===== config.mk =====
export PLATFORM = asap7
export DESIGN_NAME = cdb_arbiter_flat
export DESIGN_NICKNAME = d
export VERILOG_FILES = /design/src/rtl/ooo_pkg.sv /design/src/rtl/cdb_arbiter_if.sv /design/src/rtl/cdb_arbiter_rr.sv /design/src/rtl/cdb_arbiter.sv /design/src/flat_wrapper.sv
export SDC_FILE = /design/constraint.sdc
export NUM_CORES = 1
export LEC_CHECK = 0
export ABC_AREA = 1
export BUFFER_PORTS_ARGS = -buffer_cell BUFx4_ASAP7_75t_R
export CAP_MARGIN = 5
export CELL_PAD_IN_SITES_DETAIL_PLACEMENT = 1
export CELL_PAD_IN_SITES_GLOBAL_PLACEMENT = 2
export CORE_MARGIN = 1.5
export CORE_UTILIZATION = 29
export CORNER = WC
export CTS_CLUSTER_SIZE = 24
export DETAILED_ROUTE_END_ITERATION = 10
export GPL_ROUTABILITY_DRIVEN = 0
export PLACE_DENSITY = 0.8
export SLEW_MARGIN = 30
export SYNTH_ARGS = -nofsm -noshare
export SYNTH_HDL_FRONTEND = slang
export SYNTH_HIERARCHICAL = 1
export SYNTH_MINIMUM_KEEP_SIZE = 0
export SYNTH_SLANG_ARGS = --single-unit

===== constraint.sdc =====
# times in ps, capacitances in fF
create_clock -name clk -period 520 [get_ports clk]
set_clock_uncertainty 10 [all_clocks]
set_input_delay 26 -clock clk [delete_from_list [all_inputs] [get_ports clk]]
set_output_delay 26 -clock clk [all_outputs]
set_load 3 [all_outputs]

===== src/rtl/ooo_pkg.sv =====
// Shared definitions for the out-of-order core: tag width, CDB port map,
// the registered broadcast record and a small pointer-width helper.
package ooo_pkg;

    localparam int TAG_W     = 4;
    localparam int CDB_N_REQ = 3;

    // Fixed CDB requester slots
    localparam int CDB_ALU = 0;
    localparam int CDB_MUL = 1;
    localparam int CDB_LSU = 2;

    typedef struct packed {
        logic             wr;
        logic [TAG_W-1:0] tag;
        logic [31:0]      wdata;
    } cdb_bcast_t;

    // Bits needed to index n requesters; a single requester still gets one bit
    function automatic int ptr_width(input int n);
        return (n > 1) ? $clog2(n) : 1;
    endfunction

endpackage


===== src/rtl/cdb_arbiter_if.sv =====
// Bundles between the execution units and the CDB arbiter (exu2cdb_itf),
// and between the arbiter and the CDB consumers (cdb_itf).
interface exu2cdb_itf #(
    parameter int N_REQ = ooo_pkg::CDB_N_REQ,
    parameter int TAG_W = ooo_pkg::TAG_W
);
    logic [N_REQ-1:0]       req;
    logic [N_REQ*TAG_W-1:0] req_tag;
    logic [N_REQ*32-1:0]    req_wdata;
    logic [N_REQ-1:0]       rdy;

    // Execution-unit side raises requests and sees grants
    modport master (output req, output req_tag, output req_wdata, input rdy);
    // Arbiter side consumes requests and returns grants
    modport slave  (input req, input req_tag, input req_wdata, output rdy);
endinterface

interface cdb_itf #(
    parameter int TAG_W = ooo_pkg::TAG_W
);
    logic             wr;
    logic [TAG_W-1:0] tag;
    logic [31:0]      wdata;

    // Arbiter drives the broadcast
    modport master (output wr, output tag, output wdata);
    // RFU, reservation stations and ROB listen
    modport slave  (input wr, input tag, input wdata);
endinterface


===== src/rtl/cdb_arbiter_rr.sv =====
// Combinational round-robin picker: scans from ptr upward with wrap and
// returns the first requester as a one-hot grant plus its index.
module rr_arbiter
    import ooo_pkg::*;
#(
    parameter int N     = CDB_N_REQ,
    parameter int PTR_W = ptr_width(N)
) (
    input  logic [N-1:0]     req,
    input  logic [PTR_W-1:0] ptr,
    output logic [N-1:0]     gnt,
    output logic [PTR_W-1:0] winner,
    output logic             any_req
);

    localparam logic [PTR_W:0] N_EXT = (PTR_W+1)'(N);

    logic [PTR_W:0]   sum;
    logic [PTR_W-1:0] idx;

    // Walk ptr, ptr+1, ... with an explicit wrap so non-power-of-2 N works
    always_comb begin
        gnt     = '0;
        winner  = '0;
        any_req = 1'b0;
        sum     = '0;
        idx     = '0;
        for (int k = 0; k < N; k++) begin
            sum = {1'b0, ptr} + (PTR_W+1)'(k);
            if (sum >= N_EXT) begin
                sum = sum - N_EXT;
            end
            idx = sum[PTR_W-1:0];
            if (!any_req && req[idx]) begin
                any_req = 1'b1;
                winner  = idx;
            end
        end
        if (any_req) begin
            gnt[winner] = 1'b1;
        end
    end

endmodule


===== src/rtl/cdb_arbiter.sv =====
// Common data bus arbiter: picks one execution unit per cycle round-robin,
// returns a one-hot rdy, and broadcasts the winner's tag/data one cycle later.
// TAG_W must match ooo_pkg::TAG_W since the broadcast register uses cdb_bcast_t.
module cdb_arbiter
    import ooo_pkg::*;
#(
    parameter int N_REQ = CDB_N_REQ,
    parameter int TAG_W = ooo_pkg::TAG_W
) (
    input  logic        clk,
    input  logic        rst_n,
    input  logic        flush,
    exu2cdb_itf.slave   exu,
    cdb_itf.master      cdb
);

    localparam int               PTR_W = ptr_width(N_REQ);
    localparam logic [PTR_W-1:0] LAST  = PTR_W'(N_REQ - 1);

    logic [PTR_W-1:0] ptr;
    logic [PTR_W-1:0] winner;
    logic [N_REQ-1:0] gnt;
    logic             any_req;
    logic             transfer;
    logic [TAG_W-1:0] sel_tag;
    logic [31:0]      sel_wdata;
    cdb_bcast_t       bcast;

    rr_arbiter #(
        .N     (N_REQ),
        .PTR_W (PTR_W)
    ) u_rr (
        .req     (exu.req),
        .ptr     (ptr),
        .gnt     (gnt),
        .winner  (winner),
        .any_req (any_req)
    );

    // A grant is a transfer: flush and reset suppress it entirely
    assign transfer = any_req & ~flush & rst_n;
    assign exu.rdy  = transfer ? gnt : '0;

    // Select the granted unit's payload (gnt is one-hot, so order is irrelevant)
    always_comb begin
        sel_tag   = '0;
        sel_wdata = '0;
        for (int i = 0; i < N_REQ; i++) begin
            if (gnt[i]) begin
                sel_tag   = exu.req_tag[i*TAG_W +: TAG_W];
                sel_wdata = exu.req_wdata[i*32 +: 32];
            end
        end
    end

    // Priority pointer moves just past the winner on every transfer
    always_ff @(posedge clk) begin
        if (!rst_n) begin
            ptr <= '0;
        end else if (transfer) begin
            ptr <= (winner == LAST) ? '0 : winner + 1'b1;
        end
    end

    // Broadcast register: valid for one cycle per transfer, payload held otherwise
    always_ff @(posedge clk) begin
        if (!rst_n) begin
            bcast <= '0;
        end else if (transfer) begin
            bcast.wr    <= 1'b1;
            bcast.tag   <= sel_tag;
            bcast.wdata <= sel_wdata;
        end else begin
            bcast.wr    <= 1'b0;
        end
    end

    assign cdb.wr    = bcast.wr;
    assign cdb.tag   = bcast.tag;
    assign cdb.wdata = bcast.wdata;

endmodule


===== src/flat_wrapper.sv =====
// flat-port wrapper written by rule: the top's interface ports become plain ports
module cdb_arbiter_flat import ooo_pkg::*;
#(
    parameter int N_REQ = CDB_N_REQ,
    parameter int TAG_W = ooo_pkg::TAG_W
)
  (clk, rst_n, flush, exu_req, exu_req_tag, exu_req_wdata, exu_rdy, cdb_wr, cdb_tag, cdb_wdata);
  exu2cdb_itf #(.N_REQ(N_REQ), .TAG_W(TAG_W)) exu_i ();
  cdb_itf #(.TAG_W(TAG_W)) cdb_i ();
  input  logic clk;
  input  logic rst_n;
  input  logic flush;
  input wire logic [$bits(exu_i.req)-1:0] exu_req;
  input wire logic [$bits(exu_i.req_tag)-1:0] exu_req_tag;
  input wire logic [$bits(exu_i.req_wdata)-1:0] exu_req_wdata;
  output wire logic [$bits(exu_i.rdy)-1:0] exu_rdy;
  output wire logic [$bits(cdb_i.wr)-1:0] cdb_wr;
  output wire logic [$bits(cdb_i.tag)-1:0] cdb_tag;
  output wire logic [$bits(cdb_i.wdata)-1:0] cdb_wdata;
  assign exu_i.req = exu_req;
  assign exu_i.req_tag = exu_req_tag;
  assign exu_i.req_wdata = exu_req_wdata;
  assign exu_rdy = exu_i.rdy;
  assign cdb_wr = cdb_i.wr;
  assign cdb_tag = cdb_i.tag;
  assign cdb_wdata = cdb_i.wdata;
  cdb_arbiter #(.N_REQ(N_REQ), .TAG_W(TAG_W)) u_core (.clk(clk), .rst_n(rst_n), .flush(flush), .exu(exu_i), .cdb(cdb_i));
endmodule

Word level (Yosys, flattened, before mapping)
Cells that the tools add are included.

operators by class
  mux-type cells = 27
  reductions and logical operators = 5
  $add $sub $neg = 6
  equality and inequality tests = 1
  bitwise gates (word level) = 3
  magnitude comparators = 8

operators by type and width
  kind                                                                count
  two-way mux 32 bit                                                  3
  two-way mux 2 bit                                                   7
  less-than comparator 2 x 3 -> 1 bit (second input constant)         4
  two-way mux 4 bit                                                   3
  two-way mux 1 bit                                                   8
  binary-select mux 1 bit (select 2 bit)                              3
  greater-or-equal comparator 3 x 2 -> 1 bit (second input constant)  2
  two-way mux 3 bit                                                   2
  subtractor 2 bit (second input constant)                            3
  adder 2 x 1 -> 3 bit (second input constant)                        1
  adder 2 x 2 -> 3 bit (second input constant)                        1
  logical AND 1 bit                                                   3
  adder 2 x 1 -> 2 bit (second input constant)                        1
  AND 1 bit                                                           2
  demux 1 bit (select 2 bit)                                          1
  == test 2 bit (second input constant)                               1
  greater-or-equal comparator 2 x 1 -> 1 bit (second input constant)  1
  greater-or-equal comparator 2 bit (second input constant)           1
  logical NOT 1 bit                                                   2
  NOT 1 bit                                                           1

storage, ports and cells
  output and inout bits = 40
  bits in registers = 39
  input bits = 114
  word-level logic and storage cells = 54

Depth between registers and ports, before layout
Gate-level depths: netlist of run 1.

  depth after elaboration = 19
  depth in mapped cells = 16
  gate-level depth less buffers = 13

Cells and area by module
The synthesis of run 1 kept the hierarchy.

by module, submodules not included
  module       seq. area each (um^2)  instances  cells each  area an instance (um^2)
  cdb_arbiter  11.372                 1          369         42.603
  rr_arbiter   0.000                  1          36          4.418

Least setup slack after synthesis of run 1
No wires, ideal clock.

  path kind = reg-to-reg
  start point = register u_core.ptr[1]
  end point = register, netlist name u_core/cdb.wdata[10]
  required time = 480.1 ps
  buffers on the path = 2
  library setup time = 29.9 ps
  stages on the path, launching flop included = 16
  clock period less this slack = 493.3 ps
  setup slack = 26.7 ps
  arrival = 453.4 ps
  cell sequence = DFFHQNx1 > INVx1 > BUFx12f > INVx4 > NOR3x2 > NOR2x1 > NAND2x1 > NOR2x1 > AOI21x1 > NAND2x1 > INVx2 > NAND2x2 > BUFx3 > OAI21x1 > NAND2x1 > AOI21x1

on the way
  elaborated cells on any way between the ends = 38
  classes of those cells = add/sub (5); order compare (5); mux (21); bitwise (2); reduce/logical (5)

RTL lines
  what                                                           RTL line              source
  start: declaration                                             cdb_arbiter.sv:20     logic [PTR_W-1:0] ptr;
  start signal: assignment                                       cdb_arbiter.sv:61     ptr <= (winner == LAST) ? '0 : winner + 1'b1;
  branches (longest 15 deep; another with adder 2 x 1 -> 3 bit)  --
  two-way mux 3 bit (*)                                          cdb_arbiter_rr.sv:39  if (any_req) begin
  named net u_core.gnt[1]                                        cdb_arbiter.sv:22     logic [N_REQ-1:0] gnt;
  two-way mux 32 bit (*) (2 in a row)                            cdb_arbiter.sv:49     if (gnt[i]) begin

Mark *: on every way through the listed nets, which the timed path passes. The select of a mux whose other input is x is not followed.
A chain may end at the register's enable or synchronous reset.

Worst setup path after layout of run 1
  start point = register u_core.ptr[0]
  end point = output port exu_rdy[0]

on the way
  cells in the longest elaborated chain, start to end = 17
  elaborated cells on any way between the ends = 36
  classes of those cells = add/sub (5); order compare (5); mux (19); bitwise (2); reduce/logical (5)

RTL lines
  what                                                           RTL line              source
  branches (longest 15 deep; another with adder 2 x 1 -> 3 bit)  --
  two-way mux 3 bit (*)                                          cdb_arbiter_rr.sv:39
  named net u_core.gnt[0]                                        cdb_arbiter.sv:22
  two-way mux 3 bit (*)                                          cdb_arbiter.sv:42     assign exu.rdy = transfer ? gnt : '0;
  end: declaration                                               flat_wrapper.sv:16    output wire logic [$bits(exu_i.rdy)-1:0] exu_rdy;

Marked as above.

==> metrics.md, run 1 <==
| Metric | Value |
|---|---|
| Synthesized flop and latch total | 39 |
| DRT Pass-1 Iters | 4 |
| Buffers on Ports | 153 |
| WP data required | 484 ps |
| WP buf/inv | 6 |
| Register area share after synthesis | 24.2% |
| Die area | 248 um2 |
| P_int | 214 uW |
| Max-Cap Viols | 0 |
| Die height | 15.7 um |
| Slew HR | 37.2% |
| Crit path cell chain | INVx1, BUFx6f, INVx5, NOR3x2, NOR2x1, NAND2x1, NOR2x1, AOI21x1, NAND2x2, NOR2x2, INVx2, BUFx3, NOR2x1, BUFx6f |
| CP Data Arrival Time | 508 ps |
| Switch Pwr | 137 uW |
| Unrepaired setup endpoints after global routing | true |
| Synth Instances | 405 |
| Hold violation count in the final report | 0 |
| Mapped Area | 47.0 um2 |
| Via count | 4,274 |
| Layout Cells excl Fill | 732 |
| CTS max path bufs | 2 |
| Post-synth net total | 519 |
| Worst-Skew Late Latency | 83 ps |
| Initial DRC Count | 35 |
| Outcome | complete, but fails checks |
| Routed WL | 1540 um |
| GRT Resource Usage Total | 7.43% |
| Remaining global-route overflow | 0 |
| CTS clk-pin slew, worst paths | 35 ps |
| Slew Viols, Final | 0 |
| Worst setup SP type | flip-flop |
| Clock Sinks | 39 |
| Gate power share | 62.3% |
| Hpwl dp | 1090 um |
| Root buffer cell | BUFx4 |
| Number of global-route vias before repair | 4,371 |
| Leak | 1040 nW |
| Seq pwr share | 24.6% |
| PD cells | 4770 nW/um2 |
| Placed cell count | 635 |
| VDD IR max | 1.37 mV |
| R2R setup slack | -24 ps |
| Crit. End Element | output port |
| First-pass GRT wire length | 2300 um |
| Drt drc | 0 |
| Slew @ Worst Pin | 201 ps |
| Commonest non-fill, non-tap cells in the layout | BUFx4, BUFx2, INVx1 |
| Failing checks | setup timing |
| Cell row count | 46 |
| Largest net degree at the start of global routing | 37 |
| Sw Ratio | 39.0% |
| Synth-to-layout area growth | 57.2% |
| Core Util, Final | 46.9% |
| Crit path time final | 544 ps |
| Wirelength per Cell | 2.11 um |
| Most used cell, CP | NOR2x1 |
| I/O pin cnt | 154 |
| Deepest level of the CTS H-tree | 2 |
| Yosys warnings | 34 |
| Hold Path Class | input pin to flip-flop |
| Layout net count | 753 |
| Syn Area/Cell | 0.116 um2 |
| Final Power | 352 uW |
| Tcrit/Tclk final | 105% |
| Cell family with most CP delay | simple AND/OR/NAND/NOR gates |
| Ant. Diodes | 0 |
| Clock share of power | 13.1% |
| WS Path Type | flip-flop to output port |
| Final setup TNS | -480 ps |
| Fmax | 1840 MHz |
| Post-route ant nets | 0 |
| Critical path peak fanout | 6 |
| Slowest-stage cell, CP | DFFHQNx1 |
| Drt via density | 5.84 |
| Total core area | 158 um2 |
| Final WS setup | -24.5 ps |
| Die X | 15.7 um |
| Most common cell after layout, fill and taps aside | BUFx4 |
| Fraction of layout instances using a drive strength above 1 | 49.7% |
| CP peak stage delay | 80 ps |
| CTS tree | built |
| Synth cell types | 25 |
| Total CTS buffers | 5 |
| Final setup viols | 33 |
| Starting Density | 29.8% |
[cells by family (layout without fill, tap and decap cells)]
group	Yosys count	count (layout)	share of synthesized area, %
simple gates	175	175	34.9
compound gates	94	94	25.9
flops	39	39	24.2
buf+inv	97	332	15.0
[synthesized netlist by cell type (all sizes together)]
| cell | number | area share, % |
|---|---|---|
| AOI211 | 20 | 7.4 |
| OR3 | 21 | 3.9 |
| NAND2 | 60 | 12 |
| AO22 | 2 | 0.56 |
| INV | 68 | 7.2 |
| BUF | 29 | 7.8 |
| NOR2 | 65 | 12 |
| NAND3 | 4 | 1.4 |
| OAI21 | 37 | 9.2 |
| AOI21 | 35 | 8.7 |
| OR5 | 2 | 0.50 |
| NOR3 | 2 | 1.2 |
| DFFHQN | 39 | 24 |
| AND2 | 21 | 3.9 |
[power by group through the flow]
| stage | Clock (mW) | Sequential (mW) | Combinational [mW] |
|---|---|---|---|
| CTS | 0.0480 | 0.0865 | 0.211 |
| detailed placement | 0 | 0.0895 | 0.171 |
| floorplan | 0 | 0.0893 | 0.130 |
| global placement | 0 | 0.0894 | 0.170 |
| finish | 0.0463 | 0.0866 | 0.220 |
| global route | 0.0506 | 0.0868 | 0.231 |
[through the flow]
stage | instance area (um2) | setup WS [ps] | hold slack (ps)
finish | 73.9 | -24.5 | 2.69
global route | 73.9 | -51.8 | 0.409
CTS | 71.0 | -33.9 | 0.206
detailed placement | 63.1 | -7.06 | 74.7
global placement | 63.1 | 4.57 | 73.8
floorplan | 47.0 | 26.7 | 35.5
[final cells by class]
class                   instances  area (um2)
repair inverters                3       0.554
inverters                      68        3.47
repair buffers                253        25.7
flip-flops and latches         39        11.4
multi-input cells             269        29.3
fillers                      1114        83.7
well taps                      92        2.68
clock buffers                   8       0.860
[sequential cells by signal, summed over array words and instances (netlist names)]
| signal | count |
|---|---|
| u_core/cdb.tag | 4 |
| u_core/cdb.wdata | 32 |
| u_core/cdb.wr | 1 |
| u_core/ptr | 2 |
[final timing paths]
path                                                         from                           endpoint  depth (start not counted)
worst min-delay path                             exu_req_wdata[8]   u_core/cdb.wdata[8]$_SDFFE_PN0P_                          5
worst max register to register         u_core/ptr[0]$_SDFFE_PN0P_  u_core/cdb.wdata[18]$_SDFFE_PN0P_                         16
worst max-delay path                   u_core/ptr[0]$_SDFFE_PN0P_                         exu_rdy[0]                         14
worst min register to register  u_core/cdb.wdata[24]$_SDFFE_PN0P_  u_core/cdb.wdata[24]$_SDFFE_PN0P_                          3
[repair_timing]
action | in CTS | in global routing
hold endpoints to repair | 25 | 18
cloned | 8 | 1
gates resized for setup | 50 | 20
hold buffers | 46 | 18
setup buffers | 13 | 3
endpoints found under the setup margin | 39 | 41
pin swaps | 28 | 19
[per-layer routing]
metal / routed length [um] / GRT usage (%) / up-vias
M7: 0 / 0 / -
M6: 0 / 0 / 0
M5: 114 / 3.28 / 0
M4: 108 / 2.53 / 95
M3: 738 / 15.3 / 209
M2: 583 / 15.0 / 2238
M1: - / - / 1732
[worst min-delay path, stage by stage]
cell	delay, ps
BUFx4	34
INVx1	14
OAI21x1	13
NAND2x1	17
AOI21x1	14
Power figures use the tool's default switching activity.
==> run 2, diff against run 1 <==
- CORE_MARGIN: 1.5 -> default
- HOLD_SLACK_MARGIN: default -> 15.0
==> metrics.md, run 2 (synthesis results as in run 1) <==
| Metric | Value |
|---|---|
| Ant. Diodes | 0 |
| Most common cell after layout, fill and taps aside | BUFx4 |
| Worst Hold Launch | exu_req_wdata[84] |
| CTS clk-pin slew, worst paths | 38 ps |
| Die X | 14.7 um |
| Tcrit/Tclk final | 102% |
| WS Path Type | flip-flop to flip-flop |
| Routed WL | 1610 um |
| Drt drc | 0 |
| Slew @ Worst Pin | 204 ps |
| Via count | 4,551 |
| Leak | 1120 nW |
| Critical path peak fanout | 8 |
| Max reg flops | 32 |
| Commonest non-fill, non-tap cells in the layout | BUFx4, BUFx2, INVx1 |
| Hold Path Class | input pin to flip-flop |
| R2R depth | 12 |
| VDD IR max | 1.34 mV |
| Worst setup SP type | flip-flop |
| CTS max path bufs | 2 |
| PD cells | 4610 nW/um2 |
| Final WS setup | -9.59 ps |
| Unrepaired setup endpoints after global routing | true |
| Synth-to-layout area growth | 68.9% |
| Deepest level of the CTS H-tree | 2 |
| Final setup viols | 13 |
| Slew Viols, Final | 0 |
| Total CTS buffers | 5 |
| Crit. End Element | flip-flop |
| Reg2reg start | u_core/ptr[0]$_SDFFE_PN0P_ |
| Crit path from | u_core/ptr[0]$_SDFFE_PN0P_ |
| Crit path cell chain | INVx1, BUFx6f, BUFx2, NOR2x1, OR5x1, NAND2x2, BUFx6f, BUFx12f, BUFx4, BUFx2, AOI211x1, OAI21x1 |
| Hold violation count in the final report | 0 |
| First-pass GRT wire length | 2390 um |
| Fraction of layout instances using a drive strength above 1 | 55.4% |
| Largest reg by FF count | u_core/cdb.wdata |
| Die area | 217 um2 |
| Slew HR | 36.4% |
| Crit path time final | 530 ps |
| Top Registers | u_core/cdb.wdata x32, u_core/cdb.tag x4, u_core/ptr x2 |
| Largest net degree at the start of global routing | 37 |
| Worst-Skew Late Latency | 82 ps |
| Number of global-route vias before repair | 4,806 |
| R2R setup slack | -10 ps |
| Initial DRC Count | 35 |
| Buffers on Ports | 153 |
| Hpwl dp | 1020 um |
| RR Endpoint | u_core/cdb.wdata[22]$_SDFFE_PN0P_ |
| DRT Pass-1 Iters | 3 |
| GRT Resource Usage Total | 8.90% |
| Root buffer cell | BUFx4 |
| Post-route ant nets | 0 |
| I/O pin cnt | 154 |
| Max-Cap Viols | 0 |
| Die height | 14.7 um |
| Failing checks | setup timing |
| Setup WS pre-CTS | -0.687 ps |
| CP peak stage delay | 78 ps |
| Drt via density | 5.63 |
| Layout net count | 829 |
| Hold Path Sink | u_core/cdb.wdata[20]$_SDFFE_PN0P_ |
| Fmax | 1890 MHz |
| Hold_ws | 18.8 ps |
| Remaining global-route overflow | 0 |
| CTS tree | built |
| Number of fill cells | 1,167 |
| CP Data Arrival Time | 583 ps |
| Cell row count | 46 |
| WP data required | 574 ps |
| Slowest-stage cell, CP | DFFHQNx1 |
| Clock Sinks | 39 |
| Total core area | 158 um2 |
| Hold Crit Depth | 5 |
| Wirelength per Cell | 2.00 um |
| Outcome | complete, but fails checks |
| Starting Density | 29.8% |
run 2: worst max path at each step:
| stage | endpoint | slack (ps) | cells past startpoint |
|---|---|---|---|
| 6_report | u_core/cdb.wdata[22]$_SDFFE_PN0P_ | -10 | 12 |
| 5_1_grt | u_core/cdb.wdata[24]$_SDFFE_PN0P_ | -32 | 16 |
| 4_1_cts | exu_rdy[0] | -11 | 13 |
| 3_5_place_dp | u_core/cdb.wdata[22]$_SDFFE_PN0P_ | -0.7 | 14 |
| 3_3_place_gp | u_core/cdb.wdata[20]$_SDFFE_PN0P_ | 13 | 14 |
| 2_1_floorplan | u_core/cdb.wdata[10]$_SDFFE_PN0P_ | 27 | 15 |
run 2: layout make-up:
cell class | instances | area, um2 | share of cell area [%]
clock buffers | 8 | 1.22 | 1.54
inverters | 68 | 3.46 | 4.35
multi-input cells | 269 | 29.7 | 37.4
flip-flops and latches | 39 | 11.4 | 14.3
well taps | 92 | 2.68 | 3.38
repair buffers | 328 | 30.3 | 38.2
repair inverters | 4 | 0.671 | 0.844
run 2: routing by layer:
layer / global-route usage, % / routed length [um] / up-vias
M7: 0 / 0 / -
M6: 0 / 0 / 0
M5: 4.03 / 114 / 0
M4: 2.41 / 105 / 109
M3: 19.3 / 810 / 223
M2: 17.4 / 581 / 2337
M1: - / - / 1882
run 2: power breakdown:
part / total [mW] / switching (mW) / internal (mW)
sequential: 0.0865 / 0.00213 / 0.0842
clock: 0.0612 / 0.0248 / 0.0364
combinational: 0.218 / 0.114 / 0.104
run 2: what timing repair did:
item | in CTS | in global routing
setup endpoints to repair | 5 | 40
gates resized for setup | 21 | 46
pin swaps | 21 | 23
setup buffers | 10 | 11
endpoints found under the hold margin | 36 | 6
hold buffers | 129 | 6
gates cloned | 4 | 4
run 2: critical path: cells and delay by family (launching register included):
| kind | cells | cell delay [ps] |
|---|---|---|
| flops | 1 | 78 |
| buf+inv | 7 | 252 |
| compound gates | 2 | 40 |
| simple gates | 3 | 126 |
run 2: per-stage QoR:
| stage | TNS (ps) | instance area (um2) | instances | power [mW] | util, % |
|---|---|---|---|---|---|
| floorplan | 0 | 47.0 | 405 | 0.220 | - |
| global placement | 0 | 63.5 | 636 | 0.262 | 40.3 |
| detailed placement | -0.687 | 63.5 | 636 | 0.264 | 40.3 |
| CTS | -125 | 75.9 | 787 | 0.348 | 48.2 |
| global route | -886 | 79.4 | 808 | 0.381 | 50.4 |
| finish | -58.8 | 79.4 | 808 | 0.366 | 50.4 |
==> run 3, diff against run 2 <==
- CORE_MARGIN: default -> 1
- RECOVER_POWER: default -> 25
- clock period: 520 -> 525 ps (I/O delays scaled with it)
==> metrics.md, run 3 (synthesis results as in run 1) <==
| Metric | Value |
|---|---|
| Final WS setup | -1.39 ps |
| Fraction of layout instances using a drive strength above 1 | 52.3% |
| Worst Hold Launch | exu_req_wdata[89] |
| Via count | 4,496 |
| Total core area | 158 um2 |
| WP buf/inv | 5 |
| CTS clk-pin slew, worst paths | 35 ps |
| GRT Resource Usage Total | 8.99% |
| Starting Density | 29.8% |
| Fmax | 1900 MHz |
| Largest net degree at the start of global routing | 37 |
| Most used cell, CP | NOR2x1 |
| Crit. End Element | output port |
| Layout net count | 809 |
| Deepest level of the CTS H-tree | 2 |
| Clock Sinks | 39 |
| Leak | 1050 nW |
| Largest reg by FF count | u_core/cdb.wdata |
| Slew @ Worst Pin | 204 ps |
| Worst setup SP type | flip-flop |
| Die area | 217 um2 |
| Synth-to-layout area growth | 62.1% |
| CP Data Arrival Time | 490 ps |
| Max reg flops | 32 |
| Hold_ws | 20.2 ps |
| Reg2reg start | u_core/ptr[1]$_SDFFE_PN0P_ |
| CTS tree | built |
| RR Endpoint | u_core/cdb.wdata[1]$_SDFFE_PN0P_ |
| Crit path cell chain | INVx1, BUFx6f, NOR2x2, INVx2, AOI21x1, NOR2x1, NOR2x1, AOI21x1, NAND3x1, NOR2x2, INVx2, NOR2x1, BUFx6f |
| DRT Pass-1 Iters | 4 |
| Routed WL | 1550 um |
| Hold Crit Depth | 5 |
| Drt drc | 0 |
| Buffers on Ports | 153 |
| Commonest non-fill, non-tap cells in the layout | BUFx4, BUFx2, NOR2x1 |
| Root buffer cell | BUFx4 |
| Slew Viols, Final | 0 |
| Top Registers | u_core/cdb.wdata x32, u_core/cdb.tag x4, u_core/ptr x2 |
| Die height | 14.7 um |
| Total CTS buffers | 5 |
| Hold Path Class | input pin to flip-flop |
| Drt via density | 5.71 |
| Final setup TNS | -1.39 ps |
| Post-route ant nets | 0 |
| Final setup viols | 1 |
| Hold Path Sink | u_core/cdb.wdata[25]$_SDFFE_PN0P_ |
| CTS max path bufs | 2 |
| Number of fill cells | 1,191 |
| WS Path Type | flip-flop to output port |
| R2R setup slack | 7 ps |
| Outcome | complete, but fails checks |
| Ant. Diodes | 0 |
| Hold violation count in the final report | 0 |
| VDD IR max | 1.08 mV |
| PD cells | 4340 nW/um2 |
| Final Power | 331 uW |
| Die X | 14.7 um |
| WP data required | 489 ps |
| Hpwl dp | 1020 um |
| Most common cell after layout, fill and taps aside | BUFx4 |
| Max-Cap Viols | 0 |
| Critical path peak fanout | 7 |
| Worst-Skew Late Latency | 83 ps |
| Wirelength per Cell | 1.96 um |
| Cell row count | 46 |
| Initial DRC Count | 39 |
| Crit path time final | 526 ps |
| I/O pin cnt | 154 |
| Slew HR | 36.2% |
| Remaining global-route overflow | 0 |
| Slowest-stage cell, CP | DFFHQNx1 |
| Core Util, Final | 48.4% |
| R2R depth | 16 |
| Tcrit/Tclk final | 100% |
| Unrepaired setup endpoints after global routing | true |
| CP peak stage delay | 80 ps |
| Failing checks | setup timing |
| Cell family with most CP delay | simple AND/OR/NAND/NOR gates |
| First-pass GRT wire length | 2400 um |
| Number of global-route vias before repair | 4,831 |
==> run 3: cell types whose count changed in the layout (fill, tap and decap cells not counted), sizes merged <==
cell / previous run / this run
BUF: 336 / 316
==> run 3: stage by stage <==
| step | setup slack [ps] | instance area (um2) | cells |
|---|---|---|---|
| finish | -1.39 | 76.2 | 788 |
| floorplan | 31.7 | 47.0 | 405 |
| global route | -32.9 | 76.2 | 788 |
| detailed placement | -9.90 | 63.1 | 634 |
| CTS | -17.6 | 75.4 | 786 |
| global placement | 10.3 | 63.1 | 634 |
==> run 3: cell type report <==
cell class | count | area [um2] | share of cell area [%]
clock buffer | 8 | 0.816 | 1.07
timing repair inverter | 4 | 0.481 | 0.631
multi-input combinational | 269 | 28.8 | 37.8
inverter | 68 | 3.46 | 4.53
tap | 92 | 2.68 | 3.52
sequential | 39 | 11.4 | 14.9
timing repair buffer | 308 | 28.6 | 37.5
==> run 3: timing repair <==
action / in CTS / in global routing
setup buffers: 12 / 1
resized for setup: 24 / 18
endpoints found under the setup margin: 24 / 39
cloned: 4 / 1
pin swaps: 13 / 6
hold endpoints to repair: 36 / 0
hold buffers: 128 / 0
==> run 3: worst max path at each step <==
| stage | startpoint | to | slack, ps | depth (start not counted) |
|---|---|---|---|---|
| 2_1_floorplan | u_core/ptr[1]$_SDFFE_PN0P_ | u_core/cdb.wdata[10]$_SDFFE_PN0P_ | 32 | 15 |
| 3_3_place_gp | u_core/ptr[1]$_SDFFE_PN0P_ | u_core/cdb.tag[1]$_SDFFE_PN0P_ | 10 | 15 |
| 3_5_place_dp | u_core/ptr[1]$_SDFFE_PN0P_ | u_core/cdb.wdata[1]$_SDFFE_PN0P_ | -10 | 14 |
| 4_1_cts | u_core/ptr[1]$_SDFFE_PN0P_ | exu_rdy[0] | -18 | 13 |
| 5_1_grt | u_core/ptr[0]$_SDFFE_PN0P_ | exu_rdy[0] | -33 | 13 |
| 6_report | u_core/ptr[1]$_SDFFE_PN0P_ | exu_rdy[0] | -1 | 13 |
==> run 3: tightest hold or removal path, cell delays in order <==
cell and delay (ps):
BUFx2 23, BUFx4 37, NOR2x1 15, OR3x1 23, OAI21x1 13
==> run 3: metal layers <==
metal / routed length, um / vias up / global-route usage (%)
M2: 552 / 2336 / 17.6
M1: - / 1844 / -
M6: 0 / 0 / 0
M7: 0 / - / 0
M4: 100 / 109 / 2.19
M3: 763 / 207 / 19.2
M5: 130 / 0 / 4.65
==> run 3: report_power, final <==
part / switching [mW] / total (mW) / internal (mW)
clock network: 0.0233 / 0.0436 / 0.0203
registers: 0.00213 / 0.0857 / 0.0835
logic: 0.106 / 0.201 / 0.0944
total: 0.131 / 0.331 / 0.198
